`src/rtl/c499_enc_pipe.sv`:
```
// c499_enc_pipe: two-stage valid/ready encoder that produces the 32 data bits
// and 8 check bits feeding a c499 single-error-correcting decoder, with an
// optional single-bit error injected on the way out.
//
// Stage 1 captures the data word plus its eight nibble parities and eight
// column parities. Stage 2 folds those partial parities into the final check
// bits and applies the injection mask. Each stage holds its word until the
// stage after it can take it, so throughput is one word per clock while the
// consumer is ready.
module c499_enc_pipe (
   input  logic        clk,
   input  logic        rst,
   input  logic        in_valid,
   output logic        in_ready,
   input  logic [31:0] in_data,
   input  logic        inj_en,
   input  logic [5:0]  inj_pos,
   output logic        out_valid,
   input  logic        out_ready,
   output logic [31:0] out_data,
   output logic [7:0]  out_check,
   output logic        out_en,
   output logic [15:0] word_cnt
);

   // ---------------------------------------------------------------------
   // State
   // ---------------------------------------------------------------------
   logic        en_q;          // low in reset, high from the first edge after
   logic        s1_vld_q;
   logic        s2_vld_q;
   logic [31:0] s1_data_q;
   logic [7:0]  s1_npar_q;     // nibble parity X(d[4k+3:4k])
   logic [7:0]  s1_cpar_q;     // [3:0] low-half columns, [7:4] high-half columns
   logic        s1_inj_q;
   logic [5:0]  s1_pos_q;
   logic [31:0] s2_data_q;
   logic [7:0]  s2_chk_q;
   logic [15:0] cnt_q;

   // ---------------------------------------------------------------------
   // Handshake control
   // ---------------------------------------------------------------------
   logic s2_load;
   logic s1_load;
   logic in_fire;
   logic out_fire;

   assign s2_load  = ~s2_vld_q | out_ready;
   assign s1_load  = ~s1_vld_q | s2_load;
   // en_q keeps in_ready low during reset even though both stages are empty.
   assign in_ready = en_q & s1_load;
   assign in_fire  = in_valid & in_ready;
   assign out_fire = s2_vld_q & out_ready;

   // ---------------------------------------------------------------------
   // Stage 1 combinational: partial parities of the incoming word
   // ---------------------------------------------------------------------
   logic [7:0] npar_d;
   logic [7:0] cpar_d;

   // Nibble parities and the per-half column parities (bits j, j+4, j+8, j+12).
   always_comb begin
      npar_d = '0;
      cpar_d = '0;
      for (int k = 0; k < 8; k++) begin
         npar_d[k] = ^in_data[4*k +: 4];
      end
      for (int j = 0; j < 4; j++) begin
         cpar_d[j]   = in_data[j]    ^ in_data[j+4]  ^ in_data[j+8]  ^ in_data[j+12];
         cpar_d[4+j] = in_data[16+j] ^ in_data[20+j] ^ in_data[24+j] ^ in_data[28+j];
      end
   end

   // ---------------------------------------------------------------------
   // Stage 2 combinational: check bits and injection masks
   // ---------------------------------------------------------------------
   logic [7:0]  chk_d;
   logic [31:0] dmask_d;
   logic [7:0]  cmask_d;

   // Each check bit is one column parity of one half combined with two
   // nibble parities of the other half. The check bits are always built from
   // the clean word so that a data-bit injection shows up as a single error.
   always_comb begin
      chk_d    = '0;
      chk_d[0] = s1_cpar_q[0] ^ s1_npar_q[4] ^ s1_npar_q[5];
      chk_d[1] = s1_cpar_q[1] ^ s1_npar_q[6] ^ s1_npar_q[7];
      chk_d[2] = s1_cpar_q[2] ^ s1_npar_q[4] ^ s1_npar_q[6];
      chk_d[3] = s1_cpar_q[3] ^ s1_npar_q[5] ^ s1_npar_q[7];
      chk_d[4] = s1_cpar_q[4] ^ s1_npar_q[0] ^ s1_npar_q[1];
      chk_d[5] = s1_cpar_q[5] ^ s1_npar_q[2] ^ s1_npar_q[3];
      chk_d[6] = s1_cpar_q[6] ^ s1_npar_q[0] ^ s1_npar_q[2];
      chk_d[7] = s1_cpar_q[7] ^ s1_npar_q[1] ^ s1_npar_q[3];
   end

   // Positions 0-31 hit a data bit, 32-39 a check bit, 40-63 nothing.
   always_comb begin
      dmask_d = '0;
      cmask_d = '0;
      if (s1_inj_q) begin
         if (s1_pos_q[5] == 1'b0) begin
            dmask_d = 32'h1 << s1_pos_q[4:0];
         end else if (s1_pos_q[4:3] == 2'b00) begin
            cmask_d = 8'h1 << s1_pos_q[2:0];
         end
      end
   end

   // ---------------------------------------------------------------------
   // Sequential
   // ---------------------------------------------------------------------

   // Output enable: forced low in reset, high from the first clock edge after.
   always_ff @(posedge clk or posedge rst) begin
      if (rst) en_q <= 1'b0;
      else     en_q <= 1'b1;
   end

   // Stage 1: valid follows an accepted input whenever the stage may load.
   always_ff @(posedge clk or posedge rst) begin
      if (rst) begin
         s1_vld_q  <= 1'b0;
         s1_data_q <= '0;
         s1_npar_q <= '0;
         s1_cpar_q <= '0;
         s1_inj_q  <= 1'b0;
         s1_pos_q  <= '0;
      end else begin
         if (s1_load) s1_vld_q <= in_fire;
         // Payload only moves on a real handshake, so idle inputs are ignored.
         if (in_fire) begin
            s1_data_q <= in_data;
            s1_npar_q <= npar_d;
            s1_cpar_q <= cpar_d;
            s1_inj_q  <= inj_en;
            s1_pos_q  <= inj_pos;
         end
      end
   end

   // Stage 2: takes stage 1 when empty or drained; holds while stalled.
   always_ff @(posedge clk or posedge rst) begin
      if (rst) begin
         s2_vld_q  <= 1'b0;
         s2_data_q <= '0;
         s2_chk_q  <= '0;
      end else if (s2_load) begin
         s2_vld_q <= s1_vld_q;
         if (s1_vld_q) begin
            s2_data_q <= s1_data_q ^ dmask_d;
            s2_chk_q  <= chk_d ^ cmask_d;
         end
      end
   end

   // Completed output handshakes, wrapping at 16 bits.
   always_ff @(posedge clk or posedge rst) begin
      if (rst)           cnt_q <= '0;
      else if (out_fire) cnt_q <= cnt_q + 16'd1;
   end

   assign out_valid = s2_vld_q;
   assign out_data  = s2_data_q;
   assign out_check = s2_chk_q;
   assign out_en    = en_q;
   assign word_cnt  = cnt_q;

endmodule

```
`config.mk`:
```
export PLATFORM = ihp-sg13g2
export DESIGN_NAME = c499_enc_pipe
export DESIGN_NICKNAME = d
export VERILOG_FILES = /design/src/rtl/c499_enc_pipe.sv
export SDC_FILE = /design/constraint.sdc
export NUM_CORES = 1
export LEC_CHECK = 0
export BUFFER_PORTS_ARGS = -buffer_cell sg13g2_buf_1
export CELL_PAD_IN_SITES_DETAIL_PLACEMENT = 1
export CELL_PAD_IN_SITES_GLOBAL_PLACEMENT = 2
export CORE_MARGIN = 20
export CORE_UTILIZATION = 40
export CTS_BUF_LIST = sg13g2_buf_4
export DETAILED_ROUTE_END_ITERATION = 10
export PLACE_DENSITY_LB_ADDON = 0.1
export SYNTH_ARGS = -nofsm -noshare
export SYNTH_HDL_FRONTEND = slang
export SYNTH_SLANG_ARGS = --single-unit
export TNS_END_PERCENT = 30
```
`constraint.sdc`:
```
create_clock -name clk -period 2.7 [get_ports clk]
set_clock_uncertainty 0.15 [all_clocks]
set_input_delay 0.135 -clock clk [delete_from_list [all_inputs] [get_ports clk]]
set_output_delay 0.135 -clock clk [all_outputs]
set_load 0.03 [all_outputs]
```
* After elaboration in Yosys (flattened, before gate mapping)
Cells that the tools add are included.
** Word-level totals
- ROM bits :: 0
- Memory bits (writable) :: 0
- Memories kept :: 0
- Flip-flop bits (word level) :: 114
- Latch bits :: 0
- Input bits :: 43
** Cells by class
- Muxes and demuxes :: 5
- Equality and inequality tests :: 0
- Add/subtract/negate cells :: 1
- Multiply operators :: 0
- Div/mod/pow operators :: 0
- Order comparisons :: 0
- Bitwise operators :: 49
- Reduce and logical (&&, ||, !) cells :: 10
- Shift-type cells :: 2
** Operators with widths (number)
- $mux 32 :: 2
- $xor 1x1->1 :: 40
- $reduce_xor 4->1 :: 8
- $shl 1x5->32 const A :: 1
- $xor 32x32->32 :: 1
- $mux 8 :: 3
- $add 16x1->16 const B :: 1
- $shl 1x3->8 const A :: 1
- $xor 8x8->8 :: 1
- $and 1x1->1 :: 3
- $logic_not 2->1 :: 1
- $not 1->1 :: 2
- $or 1x1->1 :: 2
- $reduce_and 2->1 :: 1

* Logic depth before layout (Yosys ltp)
- Depth in word-level cells :: 5
- Gate-level depth with buffers :: 6
- Gate-level depth less buffers :: 4

* Worst setup path after synthesis
No wires, ideal clock.
- Path type :: flip-flop to flip-flop
- Start point :: reg s2_vld_q (netlist: out_valid)
- End point :: reg cnt_q[10] (netlist: word_cnt[10])
- Data required time :: 2.424 ns
- Cell stages (with the launch flop) :: 6
- Arrival time :: 0.969 ns
- Path slack :: 1.455 ns
- Path buffers :: 1
- Path through :: dfrbpq_1 -> nand4_1 -> buf_4 -> nor3_2 -> nand4_1 -> xnor2_1
** Between the ends
- Cells in the longest elaborated chain, start to end :: 1
** Ends and longest elaborated chain
- from (decl) :: RTL line 31 : logic s2_vld_q;
- from (signal assigned) :: RTL line 149 : s2_vld_q <= s1_vld_q;
- $and 1x1->1 :: RTL line 54 : assign out_fire = s2_vld_q & out_ready;
- to (signal assigned) :: RTL line 160 : else if (out_fire) cnt_q <= cnt_q + 16'd1;
- to (decl) :: RTL line 39 : logic [15:0] cnt_q;
No other way between the ends.
A chain may end at the register's enable or synchronous reset.

* Final worst setup path
- Start point :: reg s2_vld_q (netlist: out_valid)
- End point :: reg s1_pos_q[4]
** Between the ends
- Cells in the longest elaborated chain, start to end :: 5
** Ends and longest elaborated chain
- $not 1->1 :: RTL line 49 : assign s2_load = ~s2_vld_q | out_ready;
- $or 1x1->1 :: RTL line 49
- $or 1x1->1 :: RTL line 50 : assign s1_load = ~s1_vld_q | s2_load;
- $and 1x1->1 :: RTL line 52 : assign in_ready = en_q & s1_load;
- $and 1x1->1 :: RTL line 53 : assign in_fire = in_valid & in_ready;
- to (signal assigned) :: RTL line 137 : s1_pos_q <= inj_pos;
- to (decl) :: RTL line 36 : logic [5:0] s1_pos_q;
No other way between the ends.

==> out/metrics.cfg <==
[status]
outcome = complete, but fails checks
violations = max-fanout violations

[drt]
dr.pass1.iters = 4
finalWirelength_mm = 21.8
wl_metal3_mm = 10.2
vias = 4138
dr_wl_metal4_um = 283
drt-metal2-wl_mm = 11.3
drt_iter0_drc = 157
drt.antenna.violating_nets = 0
viasPerCell = 5.69
drc_errors = 0
wl_per_cell_um = 29.9

[synth]
synth_top_area_share_pct = 55.3
synth_cells = 507
synthDistinctLibCells = 23
yosys_most_used_dff = dfrbpq_1
ys_ff_latch = 114
syn_area_sq_mm = 0.0101
ys_seq_area_share_pct = 55.3
yosysWarnings = 1
syn_avg_cell_area_sq_um = 19.9
synthTopCellsByArea = dfrbpq_1 55%, xnor2_1 17%, mux2_1 7.0%
yosys-top-cells-count = 118 x xnor2_1, 114 x dfrbpq_1, 64 x nand2_1
yosysMostFrequentCell = xnor2_1
postSynthNetCount = 550
yosys.area.top_type = dfrbpq_1

[clock_network]
h-tree-depth = 5
postCtsSetupBuffers = 0
clockBufferDepth = 3
clockRootBuffer = buf_4
tritoncts = done
cts-hold-fix-buffers = 41
cts_resized = 0
cts_buffers = 49
cts.sinks = 114
clkTransAtPathRegs_ps = 40
clk_latency_ps = 390

[floorplanning]
start_util_pct = 41.2
n_tap_cell = 0
core_sq_mm = 0.0245
die_h_um = 199
die_area_sq_mm = 0.0396
fp.dieW_um = 199
io_pins = 102
rows = 41

[pwr]
leakagePower_nw = 780
p_per_area_mw_per_mm2 = 418
ir_drop_uv = 10400

[worst_setup_path]
worstSetupEndpointType = flop
critPathKind = reg2reg
cp-startpoint = out_valid
reg2reg_depth = 5
worst_r2r_startpoint = out_valid
reg2reg_slack_ps = 1140
rr_endpoint = s1_pos_q[4]
worstPathRequired_ps = 2820
cp.arrival_ps = 1680
cp_max_fo = 8
critPathLaunchType = flop

[layout]
nNetsFinal = 758
diodes = 0
drive_above_1_share_pct = 6.88
syn_to_final_growth_pct = 22.0
fillers = 1603
final_core_utilization_pct = 50.2

[place]
dp_hpwl_mm = 17.0
portBuffers = 101
place_congestion = 0.523

[sta]
setup_viol = 0
drv_slew = 0
relSlewSlack_pct = 85.8
period_share_pct = 57.9
fmax_ghz = 0.639
fin_setup_tns_ps = 0
rsz0062_at_grt = false
period_needed_ps = 1560
drv_fanout = 1
hold_viol = 0
worst_slew_pin_slew_ps = 356

[run]
cap_violations = 0

[global_route]
grt_pass1_wl_mm = 33.0
track_usage_pct = 7.55
grt_max_degree = 17
overflow = 0
grt_pass1_vias = 4523
antenna_found_initial = 0

[hold_path]
hold_path_class = in2async

==> per-layer routing <==
layer	track usage (%)	part of all wire (%)	up-vias
Metal5	0	0.032	-
Metal2	18.0	52	1877
Metal4	0.215	1.3	2
Metal3	12.6	47	28
Metal1	-	-	2231
==> layout make-up <==
cell class                 instances  area, sq um  share of cell area, %
clock buffer                      49          711                   5.77
clock inverter                    14         76.2                  0.618
inverter                           6         32.7                  0.265
multi-input combinational        350         4140                   33.6
sequential                       114         5580                   45.3
tie                                1         7.26                 0.0589
timing repair buffer             193         1770                   14.4
==> worst max-delay path by stage <==
stage                         to  slack (ps)  cells past startpoint
finish               s1_pos_q[4]        1140                      5
detailed placement   s1_pos_q[2]        1100                      6
global route         s1_pos_q[1]         990                      5
global placement     s1_pos_q[2]        1190                      6
floorplan           out_check[0]         250                      1
CTS                  s1_pos_q[3]        1110                      5
==> where the power goes <==
group | switching (W) | internal, W | total, W
logic | 0.000639 | 0.000391 | 0.00103
clock network | 0.000487 | 0.000675 | 0.00116
registers | 0.000177 | 0.00278 | 0.00296
==> state kept, by name, summed over array words and instances, names as in the netlist, 6 cells and up <==
name       cells
out_check      8
out_data      32
s1_cpar_q      8
s1_data_q     32
s1_npar_q      8
s1_pos_q       6
word_cnt      16
==> through the flow <==
| step | instances | worst slack, ps | power, W | hold slack [ps] | area (sq um) |
|---|---|---|---|---|---|
| after detailed placement | 623 | 1100 | 0.00401 | 126 | 10900 |
| final | 727 | 1140 | 0.00515 | 97.2 | 12300 |
| after floorplan | 507 | 252 | 0.00365 | 99.7 | 10100 |
| after global placement | 623 | 1190 | 0.00399 | 118 | 10900 |
| after global routing | 727 | 989 | 0.00542 | 111 | 12300 |
| after CTS | 727 | 1110 | 0.00521 | 113 | 12300 |
==> cells in the final DEF (no fill, tap or decap), types with 5 or more instances in the layout <==
cell type / instances
dfrbpq_1: 114
xnor2_1: 118
buf_1: 152
nor4_1: 15
nand2b_1: 6
mux2_1: 39
nand3b_1: 5
buf_4: 49
o21ai_1: 56
nor3_1: 26
nand2_1: 64
nand3_1: 6
dlygate4sd3_1: 41
inv_1: 20
==> kinds of logic (layout without fill, tap and decap cells) <==
logic type,Yosys count,after routing,share of synthesized area (%)
buffers and inverters,42,262,3.70
AOI/OAI and AO/OA,56,56,5.03
xor gates and xnor gates,120,120,17.2
muxes,39,39,7.00
DFF,114,114,55.3
other,1,1,0.0718
and+or+nand+nor,135,135,11.7
==> worst max-delay path: stages (launching register included) <==
cell,delay [ps]
dfrbpq_1,230
nand3b_1,170
nand3_1,200
buf_1,220
buf_1,260
mux2_1,210
Power figures use the tool's default switching activity.
